**config.mk**
```make
export PLATFORM = ihp-sg13g2
export DESIGN_NAME = chip_digital_eval_ctrl
export DESIGN_NICKNAME = d
export VERILOG_FILES = /design/src/rtl/chip_digital_eval_ctrl.sv
export SDC_FILE = /design/constraint.sdc
export NUM_CORES = 1
export LEC_CHECK = 0
export ABC_CLOCK_PERIOD_IN_PS = 4400
export BUFFER_PORTS_ARGS = -buffer_cell sg13g2_buf_2
export CAP_MARGIN = 20
export CORE_ASPECT_RATIO = 1.5
export CORE_UTILIZATION = 60
export CTS_CLUSTER_SIZE = 5
export DETAILED_ROUTE_END_ITERATION = 8
export PLACE_DENSITY = 0.83
export SKIP_LAST_GASP = 1
export SLEW_MARGIN = 10
export SYNTH_ARGS = -nofsm -noshare
export SYNTH_HDL_FRONTEND = slang
export SYNTH_SLANG_ARGS = --single-unit
```
**constraint.sdc**
```tcl
create_clock -name clk -period 4.4 [get_ports clk]
set_input_delay 1.1 -clock clk [delete_from_list [all_inputs] [get_ports clk]]
set_output_delay 1.1 -clock clk [all_outputs]
set_load 0.02 [all_outputs]
```
**src/rtl/chip_digital_eval_ctrl.sv**
```systemverilog
`default_nettype none
// ============================================================================
// Module      : chip_digital_eval_ctrl
// Description : Board-side sequencer for the chip digital section (deconv
//               kernel estimator). On kernel_start it holds the chip in
//               reset, serially loads the transfer-function coefficients,
//               runs the frequency evaluation, then dumps the ADC, phase and
//               TF-coeff SRAMs in debug mode. The chip's single serial
//               stream is demultiplexed into registered per-stream pairs.
// Ports       : clk, sys_rst (async, active high)
//               kernel_start, bypass_adc_eval, freq_eval_done  - control in
//               serial_out, serial_out_valid                   - chip stream
//               rst_n, load_en, debug_en, serial_in, sram_select,
//               adc_start, adc_bypass_en                       - chip control
//               chip_eval_done                                 - sequence done
//               chip_*_serial_data / _valid                    - routed pairs
// Revision    : 1.0 - initial release
// ============================================================================
module chip_digital_eval_ctrl #(
  parameter int DATA_WIDTH  = 16,
  parameter int NUM_COEFF   = 5,
  parameter logic [NUM_COEFF*DATA_WIDTH-1:0] COEFF_INIT = 80'h2000_0000_2000_0000_0000,
  parameter int RST_CYCLES  = 4,
  parameter int ADC_PERIOD  = 16,
  parameter int DUMP_CYCLES = 32768
) (
  input  logic       clk,
  input  logic       sys_rst,
  input  logic       kernel_start,
  input  logic       bypass_adc_eval,
  input  logic       freq_eval_done,
  input  logic       serial_out,
  input  logic       serial_out_valid,
  output logic       rst_n,
  output logic       load_en,
  output logic       debug_en,
  output logic       serial_in,
  output logic [1:0] sram_select,
  output logic       adc_start,
  output logic       adc_bypass_en,
  output logic       chip_eval_done,
  output logic       chip_adc_serial_data,
  output logic       chip_adc_serial_data_valid,
  output logic       chip_mag_serial_data,
  output logic       chip_mag_serial_data_valid,
  output logic       chip_phase_serial_data,
  output logic       chip_phase_serial_data_valid,
  output logic       chip_phase_sram_serial_data,
  output logic       chip_phase_sram_serial_data_valid,
  output logic       chip_tf_coeff_sram_serial_data,
  output logic       chip_tf_coeff_sram_serial_data_valid
);

  localparam int          LOAD_LEN  = NUM_COEFF * DATA_WIDTH;
  localparam logic [31:0] RST_LAST  = 32'(RST_CYCLES - 1);
  localparam logic [31:0] LOAD_LAST = 32'(LOAD_LEN - 1);
  localparam logic [31:0] DUMP_LAST = 32'(DUMP_CYCLES - 1);
  localparam logic [31:0] ADC_LAST  = 32'(ADC_PERIOD - 1);
  localparam logic [31:0] BIT_LAST  = 32'(DATA_WIDTH - 1);

  localparam logic [2:0] ST_IDLE     = 3'd0;
  localparam logic [2:0] ST_CRST     = 3'd1;
  localparam logic [2:0] ST_LOAD     = 3'd2;
  localparam logic [2:0] ST_RUN      = 3'd3;
  localparam logic [2:0] ST_DUMP_ADC = 3'd4;
  localparam logic [2:0] ST_DUMP_PH  = 3'd5;
  localparam logic [2:0] ST_DUMP_TF  = 3'd6;
  localparam logic [2:0] ST_DONE     = 3'd7;

  logic [2:0]          state_q, state_d;
  logic [31:0]         cnt_q, cnt_d;          // phase cycle counter
  logic [31:0]         adc_cnt_q, adc_cnt_d;  // adc_start period counter
  logic [31:0]         bit_cnt_q, bit_cnt_d;  // valid bits within current word
  logic                word_odd_q, word_odd_d;
  logic                bypass_q, bypass_d;
  logic [LOAD_LEN-1:0] sr_q, sr_d;            // coefficient shift register
  logic [4:0]          vld_q, vld_d;          // {adc, mag, phase, phase_sram, tf}
  logic [4:0]          dat_q, dat_d;
  logic [4:0]          route_sel;

  always_comb begin
    state_d    = state_q;
    cnt_d      = cnt_q + 32'd1;
    adc_cnt_d  = 32'd0;
    bit_cnt_d  = 32'd0;
    word_odd_d = 1'b0;
    bypass_d   = bypass_q;
    sr_d       = sr_q;
    case (state_q)
      ST_IDLE, ST_DONE: begin
        cnt_d = 32'd0;
        if (kernel_start) begin
          state_d  = ST_CRST;
          bypass_d = bypass_adc_eval;
        end
      end
      ST_CRST: begin
        // Preload so the first LOAD cycle already presents the MSB.
        sr_d = COEFF_INIT;
        if (cnt_q == RST_LAST) begin
          state_d = ST_LOAD;
          cnt_d   = 32'd0;
        end
      end
      ST_LOAD: begin
        sr_d = sr_q << 1;
        if (cnt_q == LOAD_LAST) begin
          state_d = ST_RUN;
          cnt_d   = 32'd0;
        end
      end
      ST_RUN: begin
        cnt_d      = 32'd0;
        adc_cnt_d  = (adc_cnt_q == ADC_LAST) ? 32'd0 : adc_cnt_q + 32'd1;
        bit_cnt_d  = bit_cnt_q;
        word_odd_d = word_odd_q;
        if (serial_out_valid) begin
          if (bit_cnt_q == BIT_LAST) begin
            bit_cnt_d  = 32'd0;
            word_odd_d = ~word_odd_q;
          end else begin
            bit_cnt_d = bit_cnt_q + 32'd1;
          end
        end
        if (freq_eval_done) begin
          state_d = bypass_q ? ST_DUMP_PH : ST_DUMP_ADC;
        end
      end
      ST_DUMP_ADC: begin
        if (cnt_q == DUMP_LAST) begin
          state_d = ST_DUMP_PH;
          cnt_d   = 32'd0;
        end
      end
      ST_DUMP_PH: begin
        if (cnt_q == DUMP_LAST) begin
          state_d = ST_DUMP_TF;
          cnt_d   = 32'd0;
        end
      end
      ST_DUMP_TF: begin
        if (cnt_q == DUMP_LAST) begin
          state_d = ST_DONE;
          cnt_d   = 32'd0;
        end
      end
      default: begin
        state_d = ST_IDLE;
        cnt_d   = 32'd0;
      end
    endcase
  end

  // Stream selection from the current state; words alternate mag/phase in RUN.
  always_comb begin
    route_sel    = 5'b00000;
    route_sel[4] = (state_q == ST_DUMP_ADC);
    route_sel[3] = (state_q == ST_RUN) && !word_odd_q;
    route_sel[2] = (state_q == ST_RUN) &&  word_odd_q;
    route_sel[1] = (state_q == ST_DUMP_PH);
    route_sel[0] = (state_q == ST_DUMP_TF);
    vld_d        = route_sel & {5{serial_out_valid}};
    dat_d        = vld_d & {5{serial_out}};
  end

  always_ff @(posedge clk or posedge sys_rst) begin
    if (sys_rst) begin
      state_q    <= ST_IDLE;
      cnt_q      <= 32'd0;
      adc_cnt_q  <= 32'd0;
      bit_cnt_q  <= 32'd0;
      word_odd_q <= 1'b0;
      bypass_q   <= 1'b0;
      sr_q       <= '0;
      vld_q      <= 5'b00000;
      dat_q      <= 5'b00000;
    end else begin
      state_q    <= state_d;
      cnt_q      <= cnt_d;
      adc_cnt_q  <= adc_cnt_d;
      bit_cnt_q  <= bit_cnt_d;
      word_odd_q <= word_odd_d;
      bypass_q   <= bypass_d;
      sr_q       <= sr_d;
      vld_q      <= vld_d;
      dat_q      <= dat_d;
    end
  end

  // Control outputs decode straight from the state so an async reset
  // drops them (and rst_n) without waiting for a clock.
  always_comb begin
    sram_select = 2'b00;
    case (state_q)
      ST_LOAD:    sram_select = 2'b11;
      ST_RUN:     sram_select = 2'b01;
      ST_DUMP_PH: sram_select = 2'b10;
      ST_DUMP_TF: sram_select = 2'b11;
      default:    sram_select = 2'b00;
    endcase
  end

  assign rst_n          = (state_q != ST_IDLE) && (state_q != ST_CRST);
  assign load_en        = (state_q == ST_LOAD);
  assign debug_en       = (state_q == ST_DUMP_ADC) || (state_q == ST_DUMP_PH) ||
                          (state_q == ST_DUMP_TF);
  assign serial_in      = (state_q == ST_LOAD) && sr_q[LOAD_LEN-1];
  assign adc_start      = (state_q == ST_RUN) && (adc_cnt_q == 32'd0) && !freq_eval_done;
  assign adc_bypass_en  = bypass_q;
  assign chip_eval_done = (state_q == ST_DONE);

  assign chip_adc_serial_data                 = dat_q[4];
  assign chip_adc_serial_data_valid           = vld_q[4];
  assign chip_mag_serial_data                 = dat_q[3];
  assign chip_mag_serial_data_valid           = vld_q[3];
  assign chip_phase_serial_data               = dat_q[2];
  assign chip_phase_serial_data_valid         = vld_q[2];
  assign chip_phase_sram_serial_data          = dat_q[1];
  assign chip_phase_sram_serial_data_valid    = vld_q[1];
  assign chip_tf_coeff_sram_serial_data       = dat_q[0];
  assign chip_tf_coeff_sram_serial_data_valid = vld_q[0];

endmodule
`default_nettype wire

```
**ihp-sg13g2_excerpts/config.mk**
```make
# Excerpt of ihp-sg13g2/config.mk
# A value set with ?= is a default, which the design's own settings replace.
export DONT_USE_CELLS += \
sg13g2_lgcp_1 \
sg13g2_sighold \
sg13g2_slgcp_1 \
sg13g2_dfrbp_2
export IO_PLACER_V ?= Metal2
export IO_PLACER_H ?= Metal3
export CORE_MARGIN ?= 17.5
export PLACE_DENSITY ?= 0.65
export MIN_ROUTING_LAYER    ?= Metal2
export MAX_ROUTING_LAYER    ?= Metal5
```
**ihp-sg13g2_excerpts/tech.lef**
```lef
# Excerpt of ihp-sg13g2/lef/sg13g2_tech.lef
LAYER Metal1
  TYPE ROUTING ;
  DIRECTION HORIZONTAL ;
  PITCH 0.42 ;
  WIDTH 0.16 ;
END Metal1
LAYER Metal2
  TYPE ROUTING ;
  DIRECTION VERTICAL ;
  PITCH 0.48 ;
  WIDTH 0.20 ;
END Metal2
LAYER Metal3
  TYPE ROUTING ;
  DIRECTION HORIZONTAL ;
  PITCH 0.42 ;
  WIDTH 0.20 ;
END Metal3
LAYER Metal4
  TYPE ROUTING ;
  DIRECTION VERTICAL ;
  PITCH 0.48 ;
  WIDTH 0.20 ;
END Metal4
LAYER Metal5
  TYPE ROUTING ;
  DIRECTION HORIZONTAL ;
  PITCH 0.42 ;
  WIDTH 0.20 ;
END Metal5
# Excerpt of ihp-sg13g2/lef/sg13g2_stdcell.lef
SITE CoreSite
  CLASS CORE ;
  SIZE 0.48 BY 3.78 ;
END CoreSite
```
**ihp-sg13g2_excerpts/setRC.tcl**
```tcl
# Excerpt of ihp-sg13g2/setRC.tcl
# kohm/um and pF/um, for estimates until the routed wires are extracted.
set_layer_rc -layer Metal2 -resistance 2.53519E-03 -capacitance 1.69121E-04
set_layer_rc -layer Metal3 -resistance 1.54329E-03 -capacitance 1.82832E-04
set_layer_rc -layer Metal4 -resistance 6.31424E-04 -capacitance 1.66454E-04
set_layer_rc -layer Metal5 -resistance 6.84051E-04 -capacitance 8.57431E-05
set_wire_rc -signal -resistance 2.07259E-03 -capacitance 1.73072E-04
set_wire_rc -clock -resistance 2.48603E-03 -capacitance 1.44812E-04
```
**ihp-sg13g2_excerpts/cells.lib**
```liberty
/* Excerpt of the cell library that the flow read, with its values unchanged. It holds, for a
   selection of cell families, the type with the most instances after synthesis (run 1). It also
   covers part of the worst setup path after synthesis (run 1). Some of that path's arcs have their
   delay table, with only the index points near the path's slews and loads. The other tables are
   samples, cut to their first index points. Everything else is left out. */
/* ihp-sg13g2/lib/sg13g2_stdcell_typ_1p20V_25C.lib */
library (sg13g2_stdcell_typ_1p20V_25C) {
  delay_model : table_lookup;
  capacitive_load_unit (1,pf);
  leakage_power_unit : "1pW";
  time_unit : "1ns";
  voltage_unit : "1V";
  nom_temperature : 25;
  nom_voltage : 1.2;
  operating_conditions (sg13g2_stdcell_typ_1p20V_25C) {
    process : 1;
    temperature : 25;
    voltage : 1.2;
  }
  power_lut_template (POWER_7x7ds1) {
    variable_1 : input_transition_time;
    variable_2 : total_output_net_capacitance;
  }
  lu_table_template (TIMING_DELAY_7x7ds1) {
    variable_1 : input_net_transition;
    variable_2 : total_output_net_capacitance;
  }
  power_lut_template (passive_POWER_7x1ds1) {
    variable_1 : input_transition_time;
  }
  cell (sg13g2_and3_1) {
    area : 12.7008;
    pin (X) {
      direction : "output";
      function : "(A*B*C)";
      max_capacitance : 0.3;
      timing () {
        related_pin : "C";
        timing_sense : positive_unate;
        timing_type : combinational;
        cell_rise (TIMING_DELAY_7x7ds1) {
          index_1 ("0.0966, 0.174");
          index_2 ("0.001, 0.0234");
          values ( \
            "0.132, 0.208011", \
            "0.152779, 0.230248" \
          );
        }
      }
    }
    pin (A) {
      direction : "input";
      capacitance : 0.00253572;
      rise_capacitance : 0.0025286;
      fall_capacitance : 0.00254283;
    }
    pin (B) {
      direction : "input";
      capacitance : 0.00251441;
      rise_capacitance : 0.00255653;
      fall_capacitance : 0.00247229;
    }
    pin (C) {
      direction : "input";
      capacitance : 0.00252248;
      rise_capacitance : 0.00257661;
      fall_capacitance : 0.00246835;
    }
  }
  cell (sg13g2_dfrbpq_1) {
    area : 48.9888;
    cell_leakage_power : 510.516;
    pin (Q) {
      direction : "output";
      function : "IQ";
      max_capacitance : 0.3;
    }
    pin (CLK) {
      direction : "input";
      capacitance : 0.00276968;
      rise_capacitance : 0.00296935;
      fall_capacitance : 0.00253673;
      internal_power () {
        rise_power (passive_POWER_7x1ds1) {
          index_1 ("0.0186, 0.0966, 0.174");
          values ( \
            "0.0110468, 0.0106605, 0.0106869" \
          );
        }
      }
    }
    pin (D) {
      direction : "input";
      capacitance : 0.00141962;
      rise_capacitance : 0.00140953;
      fall_capacitance : 0.00142972;
    }
    pin (RESET_B) {
      direction : "input";
      capacitance : 0.00508666;
      rise_capacitance : 0.00509659;
      fall_capacitance : 0.00507838;
    }
    ff (IQ,IQN) {
      clear : "RESET_B'";
      clocked_on : "CLK";
      next_state : "D";
    }
  }
  cell (sg13g2_inv_1) {
    area : 5.4432;
    cell_leakage_power : 63.0032;
    pin (Y) {
      direction : "output";
      function : "!(A)";
      max_capacitance : 0.3;
    }
    pin (A) {
      direction : "input";
      capacitance : 0.00286745;
      rise_capacitance : 0.0029192;
      fall_capacitance : 0.00281571;
    }
  }
  cell (sg13g2_nand2_1) {
    area : 7.2576;
    cell_leakage_power : 81.2456;
    pin (Y) {
      direction : "output";
      function : "!(A*B)";
      max_capacitance : 0.3;
    }
    pin (A) {
      direction : "input";
      capacitance : 0.00288593;
      rise_capacitance : 0.00292764;
      fall_capacitance : 0.00284422;
    }
    pin (B) {
      direction : "input";
      capacitance : 0.00297812;
      rise_capacitance : 0.00309603;
      fall_capacitance : 0.0028602;
    }
  }
  cell (sg13g2_nor2_1) {
    area : 7.2576;
    cell_leakage_power : 82.9235;
    pin (Y) {
      direction : "output";
      function : "!(A+B)";
      max_capacitance : 0.3;
      internal_power () {
        related_pin : "B";
        rise_power (POWER_7x7ds1) {
          index_1 ("0.0186, 0.0966, 0.174");
          index_2 ("0.001, 0.0234");
          values ( \
            "0.00214703, 0.00254861", \
            "0.00206685, 0.00230515", \
            "0.00221496, 0.00228389" \
          );
        }
      }
    }
    pin (A) {
      direction : "input";
      capacitance : 0.00304068;
      rise_capacitance : 0.00301218;
      fall_capacitance : 0.00306918;
    }
    pin (B) {
      direction : "input";
      capacitance : 0.00291906;
      rise_capacitance : 0.00299277;
      fall_capacitance : 0.00284534;
    }
  }
  cell (sg13g2_nor4_1) {
    area : 10.8864;
    pin (Y) {
      direction : "output";
      function : "!(A+B+C+D)";
      max_capacitance : 0.3;
      timing () {
        related_pin : "D";
        timing_sense : negative_unate;
        timing_type : combinational;
        cell_rise (TIMING_DELAY_7x7ds1) {
          index_1 ("0.0186, 0.0966");
          index_2 ("0.001, 0.0234");
          values ( \
            "0.0712824, 0.340684", \
            "0.0957404, 0.36616" \
          );
        }
      }
    }
    pin (A) {
      direction : "input";
      capacitance : 0.00298675;
      rise_capacitance : 0.0029524;
      fall_capacitance : 0.00302109;
    }
    pin (B) {
      direction : "input";
      capacitance : 0.003003;
      rise_capacitance : 0.00299387;
      fall_capacitance : 0.00301212;
    }
    pin (C) {
      direction : "input";
      capacitance : 0.00297233;
      rise_capacitance : 0.00298617;
      fall_capacitance : 0.00295848;
    }
    pin (D) {
      direction : "input";
      capacitance : 0.00283259;
      rise_capacitance : 0.00292446;
      fall_capacitance : 0.00274073;
    }
  }
  cell (sg13g2_xor2_1) {
    area : 14.5152;
    cell_leakage_power : 184.817;
    pin (X) {
      direction : "output";
      function : "(A^B)";
      max_capacitance : 0.3;
    }
    pin (A) {
      direction : "input";
      capacitance : 0.00574527;
      rise_capacitance : 0.00581365;
      fall_capacitance : 0.00567688;
    }
    pin (B) {
      direction : "input";
      capacitance : 0.00513561;
      rise_capacitance : 0.00521677;
      fall_capacitance : 0.00505445;
    }
  }
}
```
### Yosys cells after proc, flatten, opt, wreduce, memory -nomap -nowiden

Index checks and enable logic that the tools add are counted.

| operators by class | value |
|---|---|
| $lt $le $gt $ge | 0 |
| equal/unequal tests | 22 |
| bitwise gates (word level) | 3 |
| mux-type cells | 23 |
| div/mod/pow operators | 0 |
| $mul | 0 |
| reductions and logical operators | 21 |
| shift operators | 0 |
| add/subtract/negate cells | 3 |

Operators by type and width:

| cell | number |
|---|---|
| $mux W32 | 8 |
| $pmux W80 S2 | 1 |
| $pmux W32 S4 | 1 |
| $add A32 B1 Y32 const B | 3 |
| $eq A32 B4 Y1 const B | 2 |
| $eq A32 B15 Y1 const B | 1 |
| $eq A32 B2 Y1 const B | 1 |
| $eq A32 B7 Y1 const B | 1 |
| $logic_not A32 Y1 | 1 |
| $mux W3 | 7 |
| $pmux W3 S7 | 1 |
| $eq A3 B3 Y1 const B | 4 |
| $and A5 B5 Y5 | 2 |
| $ne A2 B2 Y1 const B | 5 |
| $ne A2 B1 Y1 const B | 4 |
| $reduce_and A7 Y1 | 1 |
| $eq A3 B2 Y1 const B | 2 |
| $logic_and A1 B1 Y1 | 6 |
| $pmux W2 S3 | 1 |
| $reduce_or A3 Y1 | 2 |
| $mux W1 | 4 |
| $reduce_and A2 Y1 | 2 |
| $reduce_or A2 Y1 | 2 |
| $eq A3 B1 Y1 const B | 1 |
| other kinds (7) | 9 |

| storage, ports and cells | value |
|---|---|
| bits in latches | 0 |
| flip-flop bits (word level) | 191 |
| RAM bits | 0 |
| output and inout bits | 19 |
| memories | 0 |
| memory bits (read-only) | 0 |
| input port bits | 7 |

### Logic depth before layout (Yosys ltp)

Gate-level depths: netlist (run 1).

| logic depth | value |
|---|---|
| word-level depth | 4 |
| gate-level depth with buffers | 8 |
| depth with buffers taken out | 6 |

### Worst setup path after synthesis (run 1)

OpenSTA, ideal clock, no wires.

| path | value |
|---|---|
| path kind | input -> output |
| from | in freq_eval_done |
| to | out adc_start |
| arrival time | 1384 ps |
| path slack | 1916 ps |
| cell stages on the path | 2 |
| buffers on the path | 0 |
| cells stage by stage | nor4_1 and3_1 |

| between the ends | value |
|---|---|
| longest elaborated chain between the ends | 2 |

Ends and longest elaborated chain:

| item | line | source |
|---|---|---|
| start: declaration | 31 | `input logic freq_eval_done,` |
| $logic_not A1 Y1 | 208 | `assign adc_start = (state_q == ST_RUN) && (adc_cnt_q == 32'd0) && !freq_eval_done;` |
| $logic_and A1 B1 Y1 | 208 |  |
| end: declaration | 39 | `output logic adc_start,` |

Every way passes these cells.

### Worst setup path in the final report (run 1)

| path | value |
|---|---|
| from | reg state_q[0] |
| to | out adc_start |

| between the ends | value |
|---|---|
| longest elaborated chain between the ends | 3 |

Ends and longest elaborated chain:

| item | line | source |
|---|---|---|
| start: declaration | 70 | `logic [2:0] state_q, state_d;` |
| start signal: assignment | 178 | `state_q <= state_d;` |
| $eq A3 B2 Y1 | 208 |  |
| $logic_and A1 B1 Y1 (2 in series) | 208 |  |

Every way passes these cells.

### Use of the excerpt's cells after synthesis (run 1)

Instances and area:

| cell type | number | area (um^2) |
|---|---|---|
| dfrbpq_1 | 146 | 7152.4 |
| nor2_1 | 115 | 834.6 |
| inv_1 | 56 | 304.8 |
| xor2_1 | 46 | 667.7 |
| nand2_1 | 36 | 261.3 |
| nor4_1 | 24 | 261.3 |
| and3_1 | 7 | 88.9 |
| types not in the excerpt (23) | 262 | 2961.6 |
| all cells | 692 | 12532.6 |

### Cell delays on the worst setup path before layout (run 1)

OpenSTA, ideal clock, no wires.

| start of the path | value |
|---|---|
| path kind | input -> output |
| arrival at the input port | 1.1000 ns |

Arc by arc:

| cell type | pins | transitions | input transition (ns) | output load (pF) | arc delay (ns) | arrival at the output (ns) |
|---|---|---|---|---|---|---|
| nor4_1 | D->Y | fall->rise | 0.0000 | 0.0026 | 0.0844 | 1.1844 |
| and3_1 | C->X | rise->rise | 0.1083 | 0.0200 | 0.1998 | 1.3842 |

| at the end point | value |
|---|---|
| arrival time | 1.3842 ns |
| required time | 3.3000 ns |
| path slack | 1.9158 ns |

==> results.json, run 1 <==
{
  "gp_congestion": 0.495,
  "crit_path_frequent_cell": "buf_1",
  "cts_setup_buffers": 0,
  "max-slew-margin-rel_pct": 81.2,
  "cts_resized": 0,
  "cts.clk_slew.worst_paths_ps": 20,
  "max_freq_mhz": 362,
  "start_util_pct": 61.3,
  "tap_cells": 0,
  "coreArea_um2": 20400,
  "clockBufferDepth": 3,
  "ys_seq_area_share_pct": 57.1,
  "synth_area_per_cell_um2": 18.1,
  "grt_max_degree": 17,
  "ys_types": 30,
  "core.rowCount": 46,
  "post-route-util_pct": 70.0,
  "clock_latency_ps": 370,
  "critPathRequiredTime_ps": 3300,
  "status": "complete, but fails checks",
  "drc": 0,
  "power_mw": 3.37,
  "leakage_nw": 486,
  "port_buffers": 25,
  "drv_slew": 0,
  "synth_area_um2": 12500,
  "violations": "fanout limit",
  "maxCapViolations": 0,
  "die_area_um2": 32400,
  "cts_tree": "built",
  "place_ws_ps": 1750,
  "firstDrtPassIters": 4,
  "grt_pass1_vias": 5121,
  "fin_skew_ps": 7.24,
  "vias": 5179,
  "synth_warnings": 1,
  "grt.overflow.total": 0,
  "ys_ff_latch": 146,
  "antenna_found_initial": 0,
  "peakVddDrop_mv": 2.50,
  "diodes": 0,
  "htreeDepth": 5,
  "fp.dieW_um": 153,
  "io_pins": 26,
  "synthTopCellsByArea": "dfrbpq_1, nor2_1, xor2_1",
  "cp_slowest_stage_delay_ps": 210,
  "wire_per_inst_um": 24.7,
  "dp_hpwl_um": 13800,
  "nNetsFinal": 789,
  "final_hold_viol_count": 0,
  "viasPerCell": 6.52,
  "path_cells": "buf_1 -> buf_1 -> and2_1 -> nand2_1 -> nor2_1 -> and3_1 -> buf_2",
  "synth_top_area_share_pct": 57.1,
  "numCtsBuffers": 49,
  "synth_commonest_cells": "dfrbpq_1, nor2_1, inv_1",
  "syn_inst": 692,
  "cts_root_buffer": "buf_8",
  "die_h_um": 212,
  "groute.usage.overall_pct": 8.49,
  "crit_slowest_cell": "and2_1",
  "synth_top_cell_by_area": "dfrbpq_1",
  "setup_viol": 0,
  "cp.arrival_ps": 1660,
  "p_per_area_nw_per_um2": 236,
  "worst_pin_slew_ps": 471,
  "ant_nets": 0,
  "path_class": "reg2out",
  "synth_nets": 699,
  "period_share_pct": 62.8,
  "fanout_violations": 1,
  "hp-class": "reg2reg",
  "whs_ps": 290,
  "critPathBufInv": 3,
  "worstSetupStartpointType": "flip-flop",
  "areaGrowthSynthToFinish_pct": 14.2,
  "synth_flop_cell": "dfrbpq_1",
  "cts_hold_buf": 0,
  "synth.most_common_cell": "dfrbpq_1",
  "drtIter0Drc": 326,
  "tns_ps": 0,
  "drive_gt1_share_pct": 10.2,
  "grt_setup_unrepaired": "no",
  "clock_sinks": 146,
  "grt_pass1_wl_um": 32600,
  "min_period_ps": 2760,
  "critical_path.top_delay_family": "simple AND/OR/NAND/NOR gates",
  "worst_slack_ps": 1640,
  "endpoint_kind": "output port",
  "routed_wl_um": 19600,
  "cp_max_fo": 8
}
metrics by stage:
step | cell area [um^2] | instances
floorplan | 12500 | 692
global placement | 12700 | 731
detailed placement | 12700 | 731
CTS | 14300 | 794
global route | 14300 | 794
finish | 14300 | 794
registers in the layout (all words and copies together) (netlist names):
name and flops:
sr_q 35, adc_cnt_q 32, bit_cnt_q 32, cnt_q 32, dat_q 5, vld_q 5, state_q 3, adc_bypass_en 1
word_odd_q 1
logic make-up after synthesis:
kind of cell / Yosys count / synth area share (%)
simple gates: 300 / 21.6
flops: 146 / 57.1
buf+inv: 95 / 5.69
xor+xnor: 90 / 10.4
compound gates: 58 / 4.82
mux: 3 / 0.434
worst min-delay path, cell delays in order, from the launching register on:
cell      delay (ps)
dfrbpq_1         170
inv_1             30
a22oi_1           40
worst paths after layout:
path / from / end / slack (ps) / cells after the start
max in group asynchronous: sys_rst / cnt_q[25] / 2340 / 7
min reg2reg: sr_q[77] / sr_q[77] / 290 / 2
min in group asynchronous: sys_rst / bit_cnt_q[20] / 1000 / 2
max: state_q[0] / adc_start / 1640 / 7
min: sr_q[77] / sr_q[77] / 290 / 2
max reg2reg: state_q[0] / bit_cnt_q[12] / 2600 / 9
layout by cell type (no fill, tap or decap), types with 2 or more instances in the layout:
master,Yosys,final
a21o_1,3,3
a21oi_1,9,9
a22oi_1,35,35
and2_1,11,11
and3_1,7,7
and4_1,13,13
buf_1,28,53
buf_16,1,16
buf_2,4,25
buf_8,4,33
dfrbpq_1,146,146
inv_1,56,70
mux2_1,3,3
nand2_1,36,36
nand3_1,33,33
nand4_1,24,24
nor2_1,115,115
nor2b_1,4,4
nor3_1,23,23
nor4_1,24,24
nor4_2,5,5
o21ai_1,10,10
or2_1,2,2
xnor2_1,44,44
xor2_1,46,46
power breakdown:
part	internal (mW)	switching [mW]
sequential	1.79	0.000465
combinational	0.00631	0.0226
clock	1.09	0.463
total	2.89	0.487
layer usage:
| metal | share of wire [%] | vias up | GRT usage [%] | wire [um] |
|---|---|---|---|---|
| Metal1 | - | 2637 | - | - |
| Metal3 | 38 | 130 | 10.9 | 7420 |
| Metal4 | 3.4 | 0 | 0.0282 | 659 |
| Metal2 | 59 | 2412 | 24.7 | 11500 |
| Metal5 | 0 | - | 0 | 0 |
area by class of cell:
| class | count | area, um^2 |
|---|---|---|
| Clock buffer | 49 | 1500 |
| Clock inverter | 14 | 76.2 |
| Multi-Input combinational cell | 451 | 4670 |
| Inverter | 56 | 305 |
| Fill cell | 848 | 6130 |
| Timing Repair Buffer | 78 | 611 |
| Sequential cell | 146 | 7150 |
No activity file was read; power rests on OpenSTA's default activity.
==> run 2: changes to the inputs <==
ABC_AREA = 1   (was default)
ABC_CLOCK_PERIOD_IN_PS = 2500   (was 4400)
CORE_UTILIZATION = 54   (was 60)
PLACE_DENSITY = 0.79   (was 0.83)
clock period = 2.5 ns   (was 4.4 ns; I/O delays follow)
==> results.json, run 2 <==
{
  "grt_pass1_vias": 5335,
  "firstDrtPassIters": 4,
  "regMostFlops": "sr_q",
  "viasPerCell": 6.18,
  "ys_types": 23,
  "p_per_area_nw_per_um2": 483,
  "final_common_cell": "dfrbpq_1",
  "worstSetupStartpointType": "flip-flop",
  "setup_viol": 0,
  "synth_commonest_cells": "dfrbpq_1, inv_1, nor2_1",
  "hp-class": "reg2reg",
  "period_share_pct": 97.9,
  "maxCapViolations": 0,
  "synth_area_um2": 12100,
  "power_frac_clock_pct": 39.4,
  "max-slew-margin-rel_pct": 86.1,
  "synth_top_area_share_pct": 59.3,
  "largest_reg_flops": 35,
  "htreeDepth": 5,
  "n_fill_cell": 1031,
  "io_pins": 26,
  "areaGrowthSynthToFinish_pct": 19.3,
  "synth_nets": 767,
  "fanout_violations": 1,
  "p_int_mw": 5.48,
  "synth.most_common_cell": "dfrbpq_1",
  "violations": "fanout limit",
  "start_util_pct": 54.7,
  "wire_per_inst_um": 22.2,
  "fp.dieW_um": 157,
  "groute.usage.overall_pct": 8.02,
  "synth_warnings": 1,
  "drv_slew": 0,
  "grt.overflow.total": 0,
  "clock_sinks": 146,
  "final_cell_mix": "dfrbpq_1, inv_1, nor2_1",
  "routed-wl-metal4_um": 941,
  "endpoint_kind": "flip-flop",
  "core.rowCount": 48,
  "cts_root_buffer": "buf_8",
  "wl_metal3_um": 7400,
  "drive_gt1_share_pct": 11.8,
  "multi_input_area_um2": 4140,
  "nNetsFinal": 904,
  "synthTopCellsByArea": "dfrbpq_1, nor2_1, nor3_1",
  "status": "complete, but fails checks",
  "synth_top_cell_by_area": "dfrbpq_1",
  "drc": 0,
  "gp_congestion": 0.452,
  "drtIter0Drc": 343,
  "placedCellCount": 818,
  "ys_seq_area_share_pct": 59.3,
  "power_frac_comb_pct": 11.3,
  "min_period_ps": 2450,
  "leakage_nw": 574,
  "vias": 5617,
  "routed_wl_um": 20200,
  "clockBufferDepth": 3,
  "antenna_found_initial": 0,
  "die_area_um2": 34200,
  "worst_pin_slew_ps": 348,
  "tns_ps": 0,
  "max_freq_mhz": 409,
  "fin_skew_ps": 10.7,
  "final_hold_viol_count": 0,
  "cp_max_fo": 4,
  "diodes": 0,
  "p_seq_share_pct": 49.3,
  "tap_cells": 0,
  "cts_tree": "built",
  "port_buffers": 25,
  "ys_ff_latch": 146,
  "die_h_um": 218,
  "synth_flop_cell": "dfrbpq_1",
  "instances_no_fill": 909,
  "path_class": "reg2reg",
  "critPathRequiredTime_ps": 2750,
  "ant_nets": 0,
  "dp_hpwl_um": 14100,
  "synth_area_per_cell_um2": 15.9,
  "syn_inst": 760,
  "wl_metal2_um": 11900,
  "power_switching_mw": 1.46,
  "peakVddDrop_mv": 11.6,
  "numCtsBuffers": 49,
  "regArea_um2": 7160,
  "grt_pass1_wl_um": 32700,
  "grt_setup_unrepaired": "yes",
  "p_sw_share_pct": 21.1,
  "clock_latency_ps": 370,
  "cp.arrival_ps": 2690,
  "grt_max_degree": 17,
  "cts.clk_slew.worst_paths_ps": 20,
  "cts_hold_buf": 0,
  "coreArea_um2": 22000
}
run 2: final cells by class:
| cell class | count | share of cell area, % |
|---|---|---|
| sequential | 146 | 49.8 |
| multi-input combinational | 472 | 28.8 |
| clock buffer | 49 | 10.5 |
| timing repair buffer | 104 | 5.76 |
| inverter | 124 | 4.73 |
| clock inverter | 14 | 0.530 |
run 2: cell families (layout without fill, tap and decap cells):
group | count (synthesis) | count (layout) | share of synthesized area [%]
buffers and inverters | 142 | 291 | 6.68
AO/OA/AOI/OAI | 79 | 79 | 6.03
flip-flops | 146 | 146 | 59.3
AND/OR/NAND/NOR | 392 | 392 | 27.9
XOR/XNOR | 1 | 1 | 0.120
run 2: repair_timing:
action                                  in CTS  in global routing
endpoints found under the setup margin       0                 19
setup buffers                                0                 28
gates resized for setup                      0                 12
endpoints found under the hold margin        0                  0
run 2: worst paths after layout:
kind | from | endpoint | slack, ps | cells after the start
setup reg to reg | adc_cnt_q[0] | adc_cnt_q[27] | 50 | 17
max in group asynchronous | sys_rst | bit_cnt_q[15] | 1260 | 5
hold / removal | sr_q[46] | sr_q[47] | 290 | 2
hold reg to reg | sr_q[46] | sr_q[47] | 290 | 2
setup / recovery | adc_cnt_q[0] | adc_cnt_q[27] | 50 | 17
min in group asynchronous | sys_rst | adc_cnt_q[10] | 510 | 2
run 2: critical path, stage by stage (launching register included):
cell and delay, ps:
dfrbpq_2 190, nand3_1 140, nor3_2 140, nand4_1 190
nor3_2 180, nand4_1 220, nor3_2 210, nand2_2 100
nor2_2 90, inv_2 50, nor3_2 140, nand2_2 90
nor3_2 150, nand2_2 100, nor3_2 150, nand2_2 80
inv_2 50, a21oi_2 50
run 2: per-layer routing:
metal   GRT usage, %  up-vias  share of wire (%)
Metal1             -     2876                  -
Metal4         0.219        2                4.7
Metal2          22.3     2564                 59
Metal3          10.7      175                 37
Metal5             0        -             0.0050
run 2: power groups by stage:
stage / sequential [mW] / combinational (mW) / clock (mW)
after floorplan: 3.44 / 0.493 / 0
after global placement: 3.44 / 0.751 / 0
after detailed placement: 3.45 / 0.768 / 0
after CTS: 3.42 / 0.782 / 2.75
after global routing: 3.43 / 0.873 / 2.86
final: 3.42 / 0.784 / 2.74
run 2: through the flow:
stage	hold slack, ps	total power, mW	util [%]	setup slack [ps]	cell area [um^2]
CTS	284	6.95	64.0	33.5	14100
global route	303	7.16	65.3	-124	14400
finish	286	6.94	65.3	53.7	14400
global placement	272	4.19	56.9	105	12500
detailed placement	277	4.21	56.9	-16.3	12500
floorplan	259	3.93	-	338	12100
